**src/rtl/sar_scan_ctrl.sv**
```systemverilog
// Successive-approximation sequencer: scans the enabled comparator channels,
// resolves one DAC bit per settle window and keeps a result register per channel.
module sar_scan_ctrl #(
  parameter int unsigned WIDTH     = 8,
  parameter int unsigned CHANNELS  = 3,
  parameter int unsigned SETTLE    = 2,
  parameter int unsigned SH_CYCLES = 2
) (
  input  logic                                               CLK_IN,
  input  logic                                               nRESET,
  input  logic                                               START,
  input  logic                                               CONT,
  input  logic [CHANNELS-1:0]                                CH_EN,
  input  logic [CHANNELS-1:0]                                COMP,
  output logic [WIDTH-1:0]                                   DAC_OUT,
  output logic                                               SH,
  output logic [((CHANNELS > 1) ? $clog2(CHANNELS) : 1)-1:0] CH_SEL,
  output logic                                               BUSY,
  output logic [CHANNELS*WIDTH-1:0]                          RESULTS,
  output logic [CHANNELS-1:0]                                CH_VALID,
  output logic                                               DONE
);

  localparam int unsigned CH_W    = (CHANNELS > 1) ? $clog2(CHANNELS) : 1;
  localparam int unsigned BIT_W   = $clog2(WIDTH);
  localparam int unsigned CNT_MAX = (SH_CYCLES > SETTLE) ? SH_CYCLES : SETTLE;
  localparam int unsigned CNT_W   = $clog2(CNT_MAX + 1);

  typedef enum logic [1:0] {
    S_IDLE,
    S_SAMPLE,
    S_TRIAL,
    S_STORE
  } state_e;

  state_e                    state_q, state_d;
  logic [CHANNELS-1:0]       mask_q, mask_d;
  logic [CH_W-1:0]           ch_q, ch_d;
  logic [WIDTH-1:0]          dac_q, dac_d;
  logic [BIT_W-1:0]          bit_q, bit_d;
  logic [CNT_W-1:0]          cnt_q, cnt_d;
  logic [CHANNELS*WIDTH-1:0] res_q, res_d;
  logic [CHANNELS-1:0]       vld_q, vld_d;

  logic                      start_any, next_any, comp_sel;
  logic [CH_W-1:0]           start_ch, next_ch;
  logic [WIDTH-1:0]          bit_mask, decided;

  assign bit_mask = WIDTH'(1) << bit_q;

  // Lowest enabled channel of the live mask (scan start) and next higher
  // channel of the latched mask (channel advance); descending loops let the
  // lowest match win.
  always_comb begin
    start_any = 1'b0;
    start_ch  = '0;
    next_any  = 1'b0;
    next_ch   = '0;
    comp_sel  = 1'b0;
    for (int unsigned i = CHANNELS; i > 0; i--) begin
      if (CH_EN[i-1]) begin
        start_any = 1'b1;
        start_ch  = CH_W'(i - 1);
      end
      if (mask_q[i-1] && (CH_W'(i - 1) > ch_q)) begin
        next_any = 1'b1;
        next_ch  = CH_W'(i - 1);
      end
    end
    for (int unsigned i = 0; i < CHANNELS; i++) begin
      if (CH_W'(i) == ch_q) comp_sel = COMP[i];
    end
  end

  always_ff @(posedge CLK_IN or negedge nRESET) begin
    if (!nRESET) begin
      state_q <= S_IDLE;
      mask_q  <= '0;
      ch_q    <= '0;
      dac_q   <= '0;
      bit_q   <= '0;
      cnt_q   <= '0;
      res_q   <= '0;
      vld_q   <= '0;
    end else begin
      state_q <= state_d;
      mask_q  <= mask_d;
      ch_q    <= ch_d;
      dac_q   <= dac_d;
      bit_q   <= bit_d;
      cnt_q   <= cnt_d;
      res_q   <= res_d;
      vld_q   <= vld_d;
    end
  end

  always_comb begin
    state_d = state_q;
    mask_d  = mask_q;
    ch_d    = ch_q;
    dac_d   = dac_q;
    bit_d   = bit_q;
    cnt_d   = cnt_q;
    res_d   = res_q;
    vld_d   = vld_q;
    decided = comp_sel ? dac_q : (dac_q & ~bit_mask);
    case (state_q)
      S_IDLE: begin
        if (START && start_any) begin
          mask_d  = CH_EN;
          ch_d    = start_ch;
          cnt_d   = '0;
          state_d = S_SAMPLE;
        end
      end
      S_SAMPLE: begin
        if (cnt_q == CNT_W'(SH_CYCLES - 1)) begin
          cnt_d   = '0;
          dac_d   = {1'b1, {(WIDTH-1){1'b0}}};
          bit_d   = BIT_W'(WIDTH - 1);
          state_d = S_TRIAL;
        end else begin
          cnt_d = cnt_q + 1'b1;
        end
      end
      S_TRIAL: begin
        if (cnt_q == CNT_W'(SETTLE - 1)) begin
          cnt_d = '0;
          if (bit_q == '0) begin
            dac_d   = decided;
            state_d = S_STORE;
          end else begin
            dac_d = decided | (bit_mask >> 1);
            bit_d = bit_q - 1'b1;
          end
        end else begin
          cnt_d = cnt_q + 1'b1;
        end
      end
      S_STORE: begin
        for (int unsigned i = 0; i < CHANNELS; i++) begin
          if (CH_W'(i) == ch_q) begin
            res_d[i*WIDTH +: WIDTH] = dac_q;
            vld_d[i]                = 1'b1;
          end
        end
        cnt_d = '0;
        if (next_any) begin
          ch_d    = next_ch;
          state_d = S_SAMPLE;
        end else if (CONT && start_any) begin
          mask_d  = CH_EN;
          ch_d    = start_ch;
          state_d = S_SAMPLE;
        end else begin
          state_d = S_IDLE;
        end
      end
      default: state_d = S_IDLE;
    endcase
  end

  always_comb begin
    DAC_OUT  = ((state_q == S_TRIAL) || (state_q == S_STORE)) ? dac_q : '0;
    SH       = (state_q == S_SAMPLE);
    BUSY     = (state_q != S_IDLE);
    DONE     = (state_q == S_STORE) && !next_any;
    CH_SEL   = ch_q;
    RESULTS  = res_q;
    CH_VALID = vld_q;
  end

endmodule

```
**config.mk**
```make
export PLATFORM = asap7
export DESIGN_NAME = sar_scan_ctrl
export DESIGN_NICKNAME = d
export VERILOG_FILES = /design/src/rtl/sar_scan_ctrl.sv
export SDC_FILE = /design/constraint.sdc
export NUM_CORES = 1
export LEC_CHECK = 0
export ABC_AREA = 1
export ABC_CLOCK_PERIOD_IN_PS = 262
export BUFFER_PORTS_ARGS = -buffer_cell BUFx2_ASAP7_75t_R
export CAP_MARGIN = 10
export CORE_MARGIN = 2.5
export CORE_UTILIZATION = 40
export CORNER = TC
export DETAILED_ROUTE_END_ITERATION = 8
export PLACE_DENSITY_LB_ADDON = 0.2
export SYNTH_ARGS = -nofsm -noshare
export SYNTH_HDL_FRONTEND = slang
export SYNTH_SLANG_ARGS = --single-unit
```
**constraint.sdc**
```tcl
# times in ps, capacitances in fF
create_clock -name CLK_IN -period 262 [get_ports CLK_IN]
set_clock_uncertainty 5 [all_clocks]
set_input_delay 13.1 -clock CLK_IN [delete_from_list [all_inputs] [get_ports CLK_IN]]
set_output_delay 13.1 -clock CLK_IN [all_outputs]
set_load 2 [all_outputs]
```
**asap7_excerpts/config.mk**
```make
# Excerpt of asap7/config.mk
# A value set with ?= is a default, which the design's own settings replace.
export DONT_USE_CELLS          = *x1p*_ASAP7* *xp*_ASAP7*
export DONT_USE_CELLS          += SDF* ICG*
export PLACE_DENSITY ?= 0.60
export MIN_ROUTING_LAYER       ?= M2
export MIN_CLK_ROUTING_LAYER   ?= M4
export MAX_ROUTING_LAYER       ?= M7
```
**asap7_excerpts/tech.lef**
```lef
# Excerpt of asap7/lef/asap7_tech_1x_201209.lef
LAYER M1
  TYPE ROUTING ;
  DIRECTION VERTICAL ;
  PITCH 0.036 ;
  WIDTH 0.018 ;
END M1
LAYER M2
  TYPE ROUTING ;
  DIRECTION HORIZONTAL ;
  WIDTH 0.018 ;
  PITCH 0.045 0.036 ;
END M2
LAYER M3
  TYPE ROUTING ;
  DIRECTION VERTICAL ;
  PITCH 0.036 ;
  WIDTH 0.018 ;
END M3
LAYER M4
  TYPE ROUTING ;
  DIRECTION HORIZONTAL ;
  PITCH 0.048 ;
  WIDTH 0.024 ;
END M4
LAYER M5
  TYPE ROUTING ;
  DIRECTION VERTICAL ;
  PITCH 0.048 ;
  WIDTH 0.024 ;
END M5
LAYER M6
  TYPE ROUTING ;
  DIRECTION HORIZONTAL ;
  PITCH 0.064 ;
  WIDTH 0.032 ;
END M6
LAYER M7
  TYPE ROUTING ;
  DIRECTION VERTICAL ;
  PITCH 0.064 ;
  WIDTH 0.032 ;
  TYPE ROUTING ;
  DIRECTION VERTICAL ;
END M7
# Excerpt of asap7/lef/asap7sc7p5t_28_R_1x_220121a.lef
SITE asap7sc7p5t
  CLASS CORE ;
  SIZE 0.054 BY 0.270 ;
END asap7sc7p5t
```
**asap7_excerpts/setRC.tcl**
```tcl
# Excerpt of asap7/setRC.tcl
# Resistance in kohm and capacitance in fF, per um of wire. Final timing uses extracted values instead.
set_layer_rc -layer M2 -resistance 4.62311E-02 -capacitance 1.84542E-01
set_layer_rc -layer M3 -resistance 3.63251E-02 -capacitance 1.53955E-01
set_layer_rc -layer M4 -resistance 2.03083E-02 -capacitance 1.89434E-01
set_layer_rc -layer M5 -resistance 1.93005E-02 -capacitance 1.71593E-01
set_layer_rc -layer M6 -resistance 1.18619E-02 -capacitance 1.76146E-01
set_layer_rc -layer M7 -resistance 1.25311E-02 -capacitance 1.47030E-01
set_wire_rc -signal -resistance 3.23151E-02 -capacitance 1.73323E-01
set_wire_rc -clock -resistance 5.13971E-02 -capacitance 1.44549E-01
```
**asap7_excerpts/cells.lib**
```liberty
/* An excerpt, not the whole library; the values are those that the flow read. Cells: for some kinds
   of gate, the type with the most instances after synthesis of run 1. Some cells of the worst setup
   path after synthesis of run 1 are included. Delay tables are given for some arcs of that path,
   cut to the rows and columns near its slews and loads. The other tables are samples, cut to their
   first index points. All files have the units and conditions of the first. Other cells, attributes
   and tables are omitted. */
/* asap7/lib/NLDM/asap7sc7p5t_AO_RVT_TT_nldm_211120.lib.gz */
library (asap7sc7p5t_AO_RVT_TT_nldm_211120) {
  delay_model : table_lookup;
  capacitive_load_unit (1,ff);
  leakage_power_unit : "1pW";
  time_unit : "1ps";
  voltage_unit : "1V";
  nom_temperature : 25;
  nom_voltage : 0.7;
  operating_conditions (PVT_0P7V_25C) {
    process : 1;
    temperature : 25;
    voltage : 0.7;
  }
  lu_table_template (delay_template_7x7_x1) {
    variable_1 : input_net_transition;
    variable_2 : total_output_net_capacitance;
  }
  cell (AO21x1_ASAP7_75t_R) {
    area : 0.08748;
    leakage_power () {
      value : 121.333;
    }
    pin (Y) {
      direction : output;
      function : "(A1 * A2) + (B)";
    }
    pin (A1) {
      direction : input;
      capacitance : 0.556025;
    }
    pin (A2) {
      direction : input;
      capacitance : 0.57002;
    }
    pin (B) {
      direction : input;
      capacitance : 0.570737;
    }
  }
  cell (AOI21x1_ASAP7_75t_R) {
    area : 0.11664;
    pin (Y) {
      direction : output;
      function : "(!A1 * !B) + (!A2 * !B)";
      timing () {
        related_pin : "A2";
        timing_sense : negative_unate;
        timing_type : combinational;
        cell_rise (delay_template_7x7_x1) {
          index_1 ("10, 20, 40");
          index_2 ("5.76, 11.52");
          values ( \
            "31.2791, 53.5571", \
            "33.9947, 56.2696", \
            "39.3208, 61.6117" \
          );
        }
      }
    }
    pin (A1) {
      direction : input;
      capacitance : 1.11252;
    }
    pin (A2) {
      direction : input;
      capacitance : 0.963289;
    }
    pin (B) {
      direction : input;
      capacitance : 1.13437;
    }
  }
}
/* asap7/lib/NLDM/asap7sc7p5t_INVBUF_RVT_TT_nldm_220122.lib.gz */
library (asap7sc7p5t_INVBUF_RVT_TT_nldm_211120) {
  lu_table_template (delay_template_7x7_x1) {
    variable_1 : input_net_transition;
    variable_2 : total_output_net_capacitance;
  }
  cell (INVx1_ASAP7_75t_R) {
    area : 0.04374;
    leakage_power () {
      value : 51.1588;
    }
    pin (Y) {
      direction : output;
      function : "!A";
    }
    pin (A) {
      direction : input;
      capacitance : 0.619928;
    }
  }
  cell (INVx3_ASAP7_75t_R) {
    area : 0.0729;
    pin (Y) {
      direction : output;
      function : "!A";
      timing () {
        related_pin : "A";
        timing_sense : negative_unate;
        timing_type : combinational;
        cell_fall (delay_template_7x7_x1) {
          index_1 ("20, 40, 80");
          index_2 ("1.44, 2.88");
          values ( \
            "8.38607, 10.9878", \
            "10.9016, 14.5221", \
            "14.0775, 19.1248" \
          );
        }
      }
    }
    pin (A) {
      direction : input;
      capacitance : 1.76686;
    }
  }
  cell (INVx5_ASAP7_75t_R) {
    area : 0.10206;
    pin (Y) {
      direction : output;
      function : "!A";
      timing () {
        related_pin : "A";
        timing_sense : negative_unate;
        timing_type : combinational;
        cell_fall (delay_template_7x7_x1) {
          index_1 ("20, 40, 80, 160");
          index_2 ("2.88, 5.76");
          values ( \
            "8.99907, 11.9048", \
            "11.7272, 15.7942", \
            "15.1485, 20.7386", \
            "19.4751, 27.2404" \
          );
        }
      }
    }
    pin (A) {
      direction : input;
      capacitance : 2.90749;
    }
  }
}
/* asap7/lib/NLDM/asap7sc7p5t_SEQ_RVT_TT_nldm_220123.lib */
library (asap7sc7p5t_SEQ_RVT_TT_nldm_220123) {
  lu_table_template (delay_template_7x7) {
    variable_1 : input_net_transition;
    variable_2 : total_output_net_capacitance;
  }
  power_lut_template (passive_power_template_7x1) {
    variable_1 : input_transition_time;
  }
  cell (DFFASRHQNx1_ASAP7_75t_R) {
    area : 0.37908;
    leakage_power () {
      value : 288.555;
    }
    pin (QN) {
      direction : output;
      function : "IQN";
      timing () {
        related_pin : "CLK";
        timing_sense : non_unate;
        timing_type : rising_edge;
        cell_rise (delay_template_7x7) {
          index_1 ("5, 10, 20");
          index_2 ("2.88, 5.76, 11.52");
          values ( \
            "65.0016, 79.1087, 103.387", \
            "66.7304, 80.8384, 105.117", \
            "70.0939, 84.197, 108.496" \
          );
        }
      }
    }
    pin (CLK) {
      direction : input;
      capacitance : 0.462899;
      internal_power () {
        when : "(!D * !RESETN * !SETN * !QN)";
        rise_power (passive_power_template_7x1) {
          index_1 ("5, 10, 20");
          values ( \
            "0.267014, 0.264108, 0.259228" \
          );
        }
      }
    }
    pin (D) {
      direction : input;
      capacitance : 0.561679;
    }
    pin (RESETN) {
      direction : input;
      capacitance : 0.73979;
    }
    pin (SETN) {
      direction : input;
      capacitance : 1.07945;
    }
    ff (IQN,IQNN) {
      clear : "!SETN";
      clocked_on : "CLK";
      next_state : "!D";
      preset : "!RESETN";
    }
  }
}
/* asap7/lib/NLDM/asap7sc7p5t_SIMPLE_RVT_TT_nldm_211120.lib.gz */
library (asap7sc7p5t_SIMPLE_RVT_TT_nldm_211120) {
  lu_table_template (delay_template_7x7_x1) {
    variable_1 : input_net_transition;
    variable_2 : total_output_net_capacitance;
  }
  power_lut_template (power_template_7x7_x1) {
    variable_1 : input_transition_time;
    variable_2 : total_output_net_capacitance;
  }
  cell (NAND2x2_ASAP7_75t_R) {
    area : 0.1458;
    pin (Y) {
      direction : output;
      function : "(!A) + (!B)";
      timing () {
        related_pin : "A";
        timing_sense : negative_unate;
        timing_type : combinational;
        cell_rise (delay_template_7x7_x1) {
          index_1 ("10, 20");
          index_2 ("1.44, 2.88");
          values ( \
            "12.0015, 14.9962", \
            "15.6461, 18.69" \
          );
        }
      }
    }
    pin (A) {
      direction : input;
      capacitance : 1.92205;
    }
    pin (B) {
      direction : input;
      capacitance : 2.03952;
    }
  }
  cell (NOR2x1_ASAP7_75t_R) {
    area : 0.08748;
    leakage_power () {
      value : 82.0628;
    }
    pin (Y) {
      direction : output;
      function : "(!A * !B)";
      internal_power () {
        related_pin : "B";
        rise_power (power_template_7x7_x1) {
          index_1 ("5, 10");
          index_2 ("0.72, 1.44, 2.88");
          values ( \
            "0.228081, 0.232551, 0.235763", \
            "0.22085, 0.227728, 0.229636" \
          );
        }
      }
    }
    pin (A) {
      direction : input;
      capacitance : 1.00136;
    }
    pin (B) {
      direction : input;
      capacitance : 1.01718;
    }
  }
  cell (OR3x2_ASAP7_75t_R) {
    area : 0.10206;
    pin (Y) {
      direction : output;
      function : "(A) + (B) + (C)";
      timing () {
        related_pin : "B";
        timing_sense : positive_unate;
        timing_type : combinational;
        cell_fall (delay_template_7x7_x1) {
          index_1 ("20, 40, 80");
          index_2 ("2.88, 5.76");
          values ( \
            "41.9452, 48.5763", \
            "46.7935, 53.415", \
            "55.0868, 61.9103" \
          );
        }
      }
    }
    pin (A) {
      direction : input;
      capacitance : 0.59146;
    }
    pin (B) {
      direction : input;
      capacitance : 0.551112;
    }
    pin (C) {
      direction : input;
      capacitance : 0.58047;
    }
  }
}
```
Word-level counts from Yosys, hierarchy flattened

Cells that the tools add are included.

Bits in registers: 47
Output and inout bits: 40
Word-level logic and storage cells: 97

Add/subtract/negate cells: 2
$lt $le $gt $ge: 2
Equality and inequality tests: 14
Shift operators: 1
Muxes and demuxes: 41
Bitwise gates (word level): 3
Reductions and logical operators: 22

Operators by type and width:

| cell                  | number |
|---|---|
| $mux W8               | 5 |
| $mux W2               | 14 |
| $mux W3               | 6 |
| $pmux W8 S2           | 1 |
| $ne A2 B2 Y1 const B  | 6 |
| $pmux W3 S2           | 2 |
| $reduce_and A4 Y1     | 3 |
| $mux W1               | 10 |
| $and A8 B8 Y8         | 1 |
| $not A8 Y8            | 1 |
| $or A8 B7 Y8          | 1 |
| $pmux W2 S4           | 1 |
| $shl A1 B3 Y8 const A | 1 |
| $pmux W2 S3           | 1 |
| $reduce_and A2 Y1     | 3 |
| $reduce_and A3 Y1     | 2 |
| $reduce_bool A2 Y1    | 3 |
| $logic_and A1 B1 Y1   | 5 |
| $eq A2 B1 Y1 const B  | 2 |
| $eq A2 B2 Y1 const B  | 2 |
| $logic_not A2 Y1      | 2 |
| $pmux W2 S2           | 1 |
| $logic_not A3 Y1      | 1 |
| $ne A3 B3 Y1 const B  | 1 |
| other kinds (10)      | 10 |

Logic depth before layout (Yosys ltp)

Gate-level depths: netlist of run 1.

Depth in word-level cells: 9
Mapped depth: 8

Worst setup path after synthesis of run 1

OpenSTA, ideal clock, no wires.

Path kind: register to register
Start: reg ch_q[1], in the netlist CH_SEL[1]
End: reg mask_q[1]
Arrival: 231.8 ps
Data required time: 237.4 ps
Setup slack: 5.6 ps
Cell stages (with the launch flop): 7
Path buffers: 0
Clock period less this slack: 256.4 ps
Cells stage by stage: DFFASRHQNx1 -> INVx5 -> OR3x2 -> AOI21x1 -> INVx3 -> AO21x2 -> NAND2x2

Word-level cells in the longest chain between the ends: 6
Elaborated cells on any way between the ends: 8
Classes of those cells: order compare (2); eq/ne (1); mux (2); reduce/logical (3)

Ends and longest elaborated chain:

| what                            | RTL line | text |
|---|---|---|
| from (decl)                     | 38       | `logic [CH_W-1:0] ch_q, ch_d;` |
| from (signal assigned)          | 88       | `ch_q <= ch_d;` |
| $gt A2 B2 Y1                    | 65       | `if (mask_q[i-1] && (CH_W'(i - 1) > ch_q)) begin` |
| $logic_and A1 B1 Y1             | 65       |  |
| $mux W1                         | 65       |  |
| $mux W1 (*)                     | 65       |  |
| $ne A2 B2 Y1 (no line) (*)      | n/a      |  |
| $reduce_and A4 Y1 (no line) (*) | n/a      |  |
| to (signal assigned)            | 87       | `mask_q <= mask_d;` |
| to (decl)                       | 37       | `logic [CHANNELS-1:0] mask_q, mask_d;` |

Mark *: on every way between the ends. The rest lies on a longest branch, timed or not.
A chain may end at the register's enable or synchronous reset.

Worst setup path in the final report of run 1

Start: reg ch_q[0], in the netlist CH_SEL[0]
End: out DONE

Word-level cells in the longest chain between the ends: 6
Elaborated cells on any way between the ends: 8
Classes of those cells: order compare (2); mux (2); reduce/logical (4)

Ends and longest elaborated chain:

| what                    | RTL line | text |
|---|---|---|
| $gt A2 B2 Y1            | 65       |  |
| $logic_and A1 B1 Y1     | 65       |  |
| $mux W1                 | 65       |  |
| $mux W1 (*)             | 65       |  |
| $logic_not A1 Y1 (*)    | 167      | `DONE = (state_q == S_STORE) && !next_any;` |
| $logic_and A1 B1 Y1 (*) | 167      |  |
| to (decl)               | 21       | `output logic DONE` |

Marked as above.

Use of the excerpt's cells after synthesis of run 1

Cells by type:

| cell             | number | area of all instances (um2) |
|---|---|---|
| INVx1            | 49     | 2.143 |
| DFFASRHQNx1      | 46     | 17.438 |
| NOR2x1           | 44     | 3.849 |
| AO21x1           | 36     | 3.149 |
| NAND2x2          | 3      | 0.437 |
| AOI21x1          | 2      | 0.233 |
| INVx5            | 1      | 0.102 |
| OR3x2            | 1      | 0.102 |
| INVx3            | 1      | 0.073 |
| other types (21) | 97     | 9.302 |
| all cells        | 280    | 36.829 |

Slew, load and delay along the worst setup path after synthesis of run 1

OpenSTA, ideal clock, no wires.

Path kind: register to register
Launch clock arrival: 0.0 ps

Arcs:

| cell        | timing arc | transitions  | input slew (ps) | load capacitance (fF) | cell delay (ps) |
|---|---|---|---|---|---|
| DFFASRHQNx1 | CLK -> QN  | rise -> rise | 0.0             | 6.53                  | 80.6 |
| INVx5       | A -> Y     | rise -> fall | 69.6            | 5.48                  | 18.9 |
| OR3x2       | B -> Y     | fall -> fall | 21.8            | 3.12                  | 42.9 |
| AOI21x1     | A2 -> Y    | fall -> rise | 20.4            | 6.15                  | 35.6 |
| INVx3       | A -> Y     | rise -> fall | 59.5            | 2.10                  | 14.4 |
| AO21x2      | A2 -> Y    | fall -> fall | 16.6            | 1.85                  | 27.9 |
| NAND2x2     | A -> Y     | fall -> rise | 13.1            | 0.56                  | 11.3 |

Arrival: 231.8 ps
Data required time: 237.4 ps
Setup slack: 5.6 ps

==> flow_summary.yaml, run 1 <==
grt:
  grt_max_degree: 47
  grt_use_total_pct: 4.07
  overflow: 0
  grt_pass1_wl_um: 1140
  grt_pass1_vias: 2338
cells_and_area:
  register_area_um2: 17.4
  n_fill_cell: 504
  layout_common_cells: "BUFx2 (65), INVx1 (48), DFFASRHQNx1 (46), TIEHIx1 (46), NOR2x1 (44)"
  final_net_count: 407
  stdcell_area_um2: 46.5
  layout_commonest_cell: "BUFx2"
  multi_input_area_um2: 15.8
  area_growth_pct: 26.3
  num_antenna_cells: 0
  layout-drive-gt1-share_pct: 28.4
  final_cells: 466
  final_util_pct: 53.3
detailed_routing:
  drt-wirelength-per-cell_um: 1.52
  drt_wl_total_um: 710
  postRouteAntennaNets: 0
  first_pass_iters: 3
  routed_via_density: 5.33
  drc: 0
  detailroute.via_count: 2484
  drt_iter0_drc: 19
place:
  dpl_cell_area_um2: 44.4
  gp_congestion: 0.515
  dpl.hpwl_um: 563
  dp_slack_ps: 12.0
  dp.cells: 441
  portBuffers: 49
floorplan:
  rows: 34
  die_y_um: 14.6
  start_util_pct: 42.2
  die-area_um2: 213
  core_area_um2: 87.2
  num_io_pins: 50
  die_w_um: 14.6
yosys:
  synth-seq-cells: 46
  synth.avg_cell_area_um2: 0.132
  synthCells: 280
  yosysTopAreaCellShare_pct: 47.3
  yosysWarnings: 1
  ys_seq_area_share_pct: 47.3
  syn_area_um2: 36.8
  synthTopCellsByArea: "DFFASRHQNx1 (47%), NOR2x1 (10%), AO21x1 (8.6%), NAND2x1 (5.9%), INVx1 (5.8%)"
  ys_types: 30
  synth_top_area_cell: "DFFASRHQNx1"
worst_setup_path:
  cp-end-kind: "output port"
  crit_type: "register to output port"
  cp_data_required_time_ps: 244
  cp-start-kind: "register"
  path_max_fanout: 4
  crit_arrival_ps: 236
clocking:
  ctsRootBufferMaster: "BUFx2"
  clk_pin_slew_ps: 44
  clock_latency_ps: 57
  cts_htree_levels: 2
  cts.sinks: 46
  cts_buffer_depth: 2
  cts_tree: "done"
  cts_buffers: 5
timing:
  drv_slew: 0
  maxSlewHeadroom_pct: 35.5
  fin_crit_ps: 254
  post-route-period-util_pct: 96.8
  final_hold_viol_count: 0
  tightest_slew_ps: 207
  clock.fmax_ghz: 3.94
  worst_slack_ps: 8.30
  setup_viol: 0
  rsz0062_at_grt: "true"
job:
  drv_cap: 0
power_and_ir_drop:
  power_w: 0.00110
  p_leak_nw: 32.1
  p_per_area_nw_per_um2: 23700
  irDropWorstVdd_mv: 5.10
hold_path:
  hold_class: "primary input to register"
run_status:
  status: "finished, final reports clean"
-- critical path, cell delays in order (launching register included) --
cell,delay [ps]
DFFASRHQNx1,83
INVx6,13
OR3x2,41
AND3x1,21
BUFx3,19
-- through the flow --
| step | hold slack [ps] | setup TNS (ps) |
|---|---|---|
| finish | 2.61 | 0 |
| global route | 0.291 | -2.11 |
| CTS | 0.566 | 0 |
| detailed placement | 39.4 | 0 |
| global placement | 38.2 | 0 |
| floorplan | -13.1 | 0 |
-- what timing repair did --
item / in CTS / in global routing
hold buffers: 11 / 1
pin swaps: 0 / 2
setup buffers: 2 / 3
setup endpoints to repair: 1 / 1
resized for setup: 1 / 1
hold endpoints to repair: 51 / 4
-- state kept, by name (all words and copies together), names as in the netlist --
name      count
CH_SEL        2
CH_VALID      3
RESULTS      24
bit_q         3
cnt_q         2
dac_q         8
mask_q        2
state_q       2
-- cells by family after synthesis --
| family | synth area share [%] |
|---|---|
| other | 0.119 |
| and+or+nand+nor | 27.8 |
| buffers and inverters | 9.50 |
| DFF | 47.3 |
| AOI/OAI and AO/OA | 15.2 |
-- area by class of cell --
cell class | count | share of cell area, %
Sequential cell | 46 | 37.5
Multi-Input combinational cell | 168 | 34.1
Timing Repair Buffer | 75 | 12.6
Inverter | 55 | 5.64
Tie cell | 46 | 4.32
Tap cell | 68 | 4.26
Clock buffer | 6 | 1.22
Clock inverter | 2 | 0.407
-- power by group --
group          internal (W)  total (W)  switching [W]
clock network     0.0000400   0.000111      0.0000711
logic              0.000278   0.000618       0.000339
registers          0.000301   0.000373      0.0000719
-- per-layer routing --
metal / track usage (%) / routed length, um
M6: 0 / 0
M5: 1.00 / 21
M2: 9.04 / 298
M3: 7.90 / 333
M7: 0 / 0
M4: 1.87 / 57
-- synthesized netlist by cell type --
cell         number
AOI22x1           1
AND3x1           18
INVx2             3
TIEHIx1           1
NOR2x2            1
INVx5             1
NAND3x1           2
OR3x2             1
AND2x4            1
OR4x1             1
INVx1            49
NOR3x1            1
NOR2x1           44
BUFx6f            1
BUFx2             3
BUFx3             6
AND2x2            9
AO21x1           36
AO21x2            3
INVx3             1
NAND2x1          25
DFFASRHQNx1      46
OAI22x1           1
OAI21x1          13
OR3x1             1
OR2x2             4
OA21x2            1
AOI21x1           2
NAND2x2           3
INVx6             1
-- final timing paths --
kind                            cells after the start                       to             startpoint  slack (ps)
worst min-delay path                                5    mask_q[1]$_DFFE_PN0P_               CH_EN[1]           3
worst max register to register                      7     dac_q[7]$_DFFE_PN0P_  CH_SEL[1]$_DFFE_PN0P_           9
max in group asynchronous                           3     bit_q[0]$_DFFE_PN0P_                 nRESET         193
min in group asynchronous                           3  RESULTS[11]$_DFFE_PN0P_                 nRESET          11
worst min register to register                      2     cnt_q[1]$_DFFE_PN0P_   cnt_q[1]$_DFFE_PN0P_          58
worst max-delay path                                4                     DONE  CH_SEL[0]$_DFFE_PN0P_           8
No activity file was read; power rests on OpenSTA's default activity.
==> inputs of run 2 (changes only) <==
ABC_CLOCK_PERIOD_IN_PS = 290   (was 262)
clock period = 290 ps   (was 262 ps; I/O delays follow)
==> run 2 against run 1 <==
The flow now finishes with violations (hold timing). Sequential cell count stayed put. First-iteration DRC count grew to 3.6 times the previous value. Worst setup slack better by 11 ps. Sequential power is 9.4% lower. Routed wire length is 1.1% higher. Die area stayed put. Critical path depth stayed put. Clock power is 22% lower.
==> flow_summary.yaml, run 2 (synthesis results as in run 1) <==
run_status:
  status: "finished with violations"
  violations: "hold timing"
detailed_routing:
  drt-wirelength-per-cell_um: 1.57
  first_pass_iters: 3
  drt_wl_total_um: 718
  detailroute.via_count: 2502
  drt_iter0_drc: 68
  routed_via_density: 5.49
  postRouteAntennaNets: 0
  drc: 0
cells_and_area:
  final_net_count: 397
  area_growth_pct: 23.2
  final_cells: 456
  largest_reg_flops: 24
  layout-drive-gt1-share_pct: 26.3
  layout_common_cells: "BUFx2 (62), INVx1 (49), DFFASRHQNx1 (46), TIEHIx1 (46), NOR2x1 (44)"
  layout_commonest_cell: "BUFx2"
  num_antenna_cells: 0
worst_setup_path:
  r2r_start: "state_q[0]$_DFFE_PN0P_"
  crit_type: "register to output port"
  crit_arrival_ps: 252
  cp-start-kind: "register"
  cp-end-kind: "output port"
  path_max_fanout: 11
  cp-startpoint: "state_q[1]$_DFFE_PN0P_"
  cp_data_required_time_ps: 271
grt:
  grt_use_total_pct: 4.10
  grt_pass1_vias: 2310
  grt_max_degree: 47
  grt_pass1_wl_um: 1150
  overflow: 0
clocking:
  cts_htree_levels: 2
  ctsRootBufferMaster: "BUFx2"
  clock_latency_ps: 56
  cts_tree: "done"
  clk_pin_slew_ps: 44
  cts_buffer_depth: 2
  cts.sinks: 46
  cts_buffers: 5
power_and_ir_drop:
  p_per_area_nw_per_um2: 21200
  p_leak_nw: 30.1
  irDropWorstVdd_mv: 4.23
timing:
  drv_slew: 0
  post-route-period-util_pct: 93.5
  maxSlewHeadroom_pct: 35.1
  setup_viol: 0
  clock.fmax_ghz: 3.69
  hold_ws_ps: -0.728
  tightest_slew_ps: 208
  fin_crit_ps: 271
  tns_ps: 0
  rsz0062_at_grt: "false"
  final_hold_viol_count: 2
floorplan:
  start_util_pct: 42.2
  num_io_pins: 50
  die_w_um: 14.6
  core_area_um2: 87.2
  die_y_um: 14.6
  rows: 34
  die-area_um2: 213
place:
  dp.cells: 440
  portBuffers: 49
  gp_congestion: 0.521
  dpl.hpwl_um: 555
hold_path:
  hold_class: "primary input to asynchronous set/reset pin"
job:
  drv_cap: 0
-- run 2: per-stage QoR --
step,power [W],setup slack (ps),utilization (%),cell area [um2]
floorplan,0.000761,33.6,-,38.8
global placement,0.000880,38.4,50.6,44.2
detailed placement,0.000885,33.9,50.6,44.2
CTS,0.000973,15.6,52.0,45.4
global route,0.00101,4.85,52.0,45.4
finish,0.000960,18.9,52.0,45.4
-- run 2: what timing repair did --
action | 4_1_cts | 5_1_grt
endpoints found under the hold margin | 50 | 0
setup endpoints to repair | 1 | 0
resized for setup | 0 | 0
hold buffers | 7 | 0
setup buffers | 1 | 0
-- run 2: final cells by class --
cell class	count	area, um2
clock buffers	6	0.437
flip-flops and latches	46	17.4
inverters	55	2.61
multi-input cells	168	15.8
repair buffers	65	4.87
fillers	509	41.9
tie cells	46	2.01
well taps	68	1.98
clock inverters	2	0.160
-- run 2: final timing paths --
check | endpoint | slack, ps | depth (start not counted)
max | SH | 19 | 4
min | CH_VALID[0]$_DFFE_PN0P_ | -0.7 | 2
max reg2reg | CH_SEL[0]$_DFFE_PN0P_ | 38 | 7
min reg2reg | cnt_q[1]$_DFFE_PN0P_ | 58 | 2
max in group asynchronous | cnt_q[0]$_DFFE_PN0P_ | 234 | 2
min in group CLK_IN | CH_SEL[0]$_DFFE_PN0P_ | 2 | 6
-- run 2: per-layer routing --
layer / wire length, um / track usage, %
M3: 327 / 7.78
M6: 0 / 0
M2: 293 / 9.23
M7: 0 / 0
M5: 23 / 1.11
M4: 73 / 1.85
-- run 2: power breakdown --
part	internal (W)	switching, W
logic	0.000235	0.000301
registers	0.000272	0.0000667
clock network	0.0000242	0.0000623
-- run 2: critical path: stages (launching register included) --
cell	delay, ps
DFFASRHQNx1	68
BUFx3	36
NAND2x1	25
INVx1	31
BUFx2	34
==> inputs of run 3 (changes only) <==
PLACE_DENSITY_LB_ADDON = not set   (was 0.2)
==> run 3 against run 2 <==
The flow still finishes with violations (hold timing). Utilization is 0.35 points higher. Global-route usage grew 0.097 points. Via count fell by 1.2%. Sequential share of layout area fell by 0.26 points. Non-clock buffer count increased by 2. Worst setup slack lost 3.8 ps. Hold slack worse by 3.3 ps. Count of clock-buffer cells in the layout stayed put. Design area rose by 0.68%. Sequential power about the same. Critical path depth stayed put. Critical path type unchanged. Critical endpoint unchanged.
==> flow_summary.yaml, run 3 (synthesis results as in run 1) <==
run_status:
  status: "finished with violations"
  violations: "hold timing"
worst_setup_path:
  crit_type: "register to output port"
  cp_data_required_time_ps: 271
  cp_slowest_cell: "DFFASRHQNx1"
  cp-end-kind: "output port"
  slowest_delay_ps: 69
  path_max_fanout: 11
  cp-start-kind: "register"
  crit_arrival_ps: 255
  ff2ff_path_depth: 7
  path_cells: "BUFx3, NAND2x1, INVx1, BUFx2"
cells_and_area:
  area_growth_pct: 24.0
  final_util_pct: 52.3
  final_net_count: 399
  layout_commonest_cell: "BUFx2"
  layout_common_cells: "BUFx2 (63), INVx1 (49), DFFASRHQNx1 (46), TIEHIx1 (46), NOR2x1 (44)"
  largest_reg_flops: 24
  n_fill_cell: 522
  layout-drive-gt1-share_pct: 26.7
  num_antenna_cells: 0
  final_cells: 458
hold_path:
  hold_class: "primary input to asynchronous set/reset pin"
clocking:
  ctsRootBufferMaster: "BUFx2"
  cts_htree_levels: 2
  clock_latency_ps: 58
  cts.repair.resized: 0
  clk_pin_slew_ps: 45
  cts_buffers: 5
  cts_buffer_depth: 2
  cts_tree: "done"
  cts.sinks: 46
detailed_routing:
  routed_via_density: 5.40
  drt-wirelength-per-cell_um: 1.56
  drc: 0
  postRouteAntennaNets: 0
  drt_wl_total_um: 714
  first_pass_iters: 2
  detailroute.via_count: 2471
  drt_iter0_drc: 18
timing:
  final_hold_viol_count: 6
  setup_viol: 0
  maxSlewHeadroom_pct: 32.5
  fin_crit_ps: 275
  tns_ps: 0
  hold_ws_ps: -4.05
  drv_slew: 0
  post-route-period-util_pct: 94.8
  clock.fmax_ghz: 3.64
  rsz0062_at_grt: "false"
  tightest_slew_ps: 216
place:
  portBuffers: 49
  dp.cells: 440
  dpl.hpwl_um: 564
  gp_congestion: 0.515
grt:
  grt_pass1_wl_um: 1180
  grt_pass1_vias: 2347
  grt_max_degree: 47
  overflow: 0
  grt_use_total_pct: 4.19
floorplan:
  rows: 34
  die_w_um: 14.6
  num_io_pins: 50
  start_util_pct: 42.2
  die-area_um2: 213
  die_y_um: 14.6
  core_area_um2: 87.2
job:
  drv_cap: 0
power_and_ir_drop:
  p_leak_nw: 30.6
  p_per_area_nw_per_um2: 21400
  irDropWorstVdd_mv: 4.66
  power_w: 0.000975
run 3: changes by cell type in the layout (fill, tap and decap cells not counted):
cell    previous run  this run
BUFx2             62        63
INVx4              1         0
INVx6              1         2
BUFx10             0         1
run 3: what timing repair did:
item,CTS,global route
setup buffers,1,0
hold buffers,9,0
endpoints found under the hold margin,51,0
setup endpoints to repair,1,0
run 3: worst paths after layout:
check	slack (ps)	startpoint	to
min in group CLK_IN	2	CH_EN[2]	mask_q[2]$_DFFE_PN0P_
max in group asynchronous	233	nRESET	cnt_q[1]$_DFFE_PN0P_
min reg2reg	59	cnt_q[1]$_DFFE_PN0P_	cnt_q[1]$_DFFE_PN0P_
max reg2reg	37	state_q[0]$_DFFE_PN0P_	CH_SEL[0]$_DFFE_PN0P_
max	15	state_q[1]$_DFFE_PN0P_	SH
min	-4	nRESET	CH_VALID[1]$_DFFE_PN0P_
run 3: per-stage QoR:
step	setup WS [ps]	cell area [um2]
2_1_floorplan	33.6	38.8
3_3_place_gp	37.8	44.2
3_5_place_dp	34.5	44.2
4_1_cts	12.2	45.7
5_1_grt	1.94	45.7
6_report	15.2	45.7
run 3: final cells by class:
cell class | count | area, um2 | share of cell area (%)
Tap cell | 68 | 1.98 | 4.34
Clock inverter | 2 | 0.190 | 0.415
Timing Repair Buffer | 67 | 5.02 | 11.0
Tie cell | 46 | 2.01 | 4.41
Inverter | 55 | 2.61 | 5.72
Clock buffer | 6 | 0.569 | 1.25
Multi-Input combinational cell | 168 | 15.8 | 34.7
Sequential cell | 46 | 17.4 | 38.2
run 3: report_power, final:
| part | total, W | leakage, nW | internal [W] | switching (W) |
|---|---|---|---|---|
| Sequential | 0.000338 | 7.50 | 0.000272 | 0.0000665 |
| Combinational | 0.000536 | 22.2 | 0.000235 | 0.000301 |
| Clock | 0.000101 | 0.878 | 0.0000361 | 0.0000647 |
run 3: metal layers:
metal	vias to the layer above	GRT usage (%)	wire, um
M1	1029	-	-
M2	1320	9.40	296
M6	0	0	0
M5	0	1.13	27
M3	89	8.20	340
M7	-	0	0
M4	33	1.65	51
run 3: worst max-delay path: cells and delay by family (launching register included):
family / cells / cell delay, ps
flops: 1 / 69
buf+inv: 3 / 102
simple gates: 1 / 25
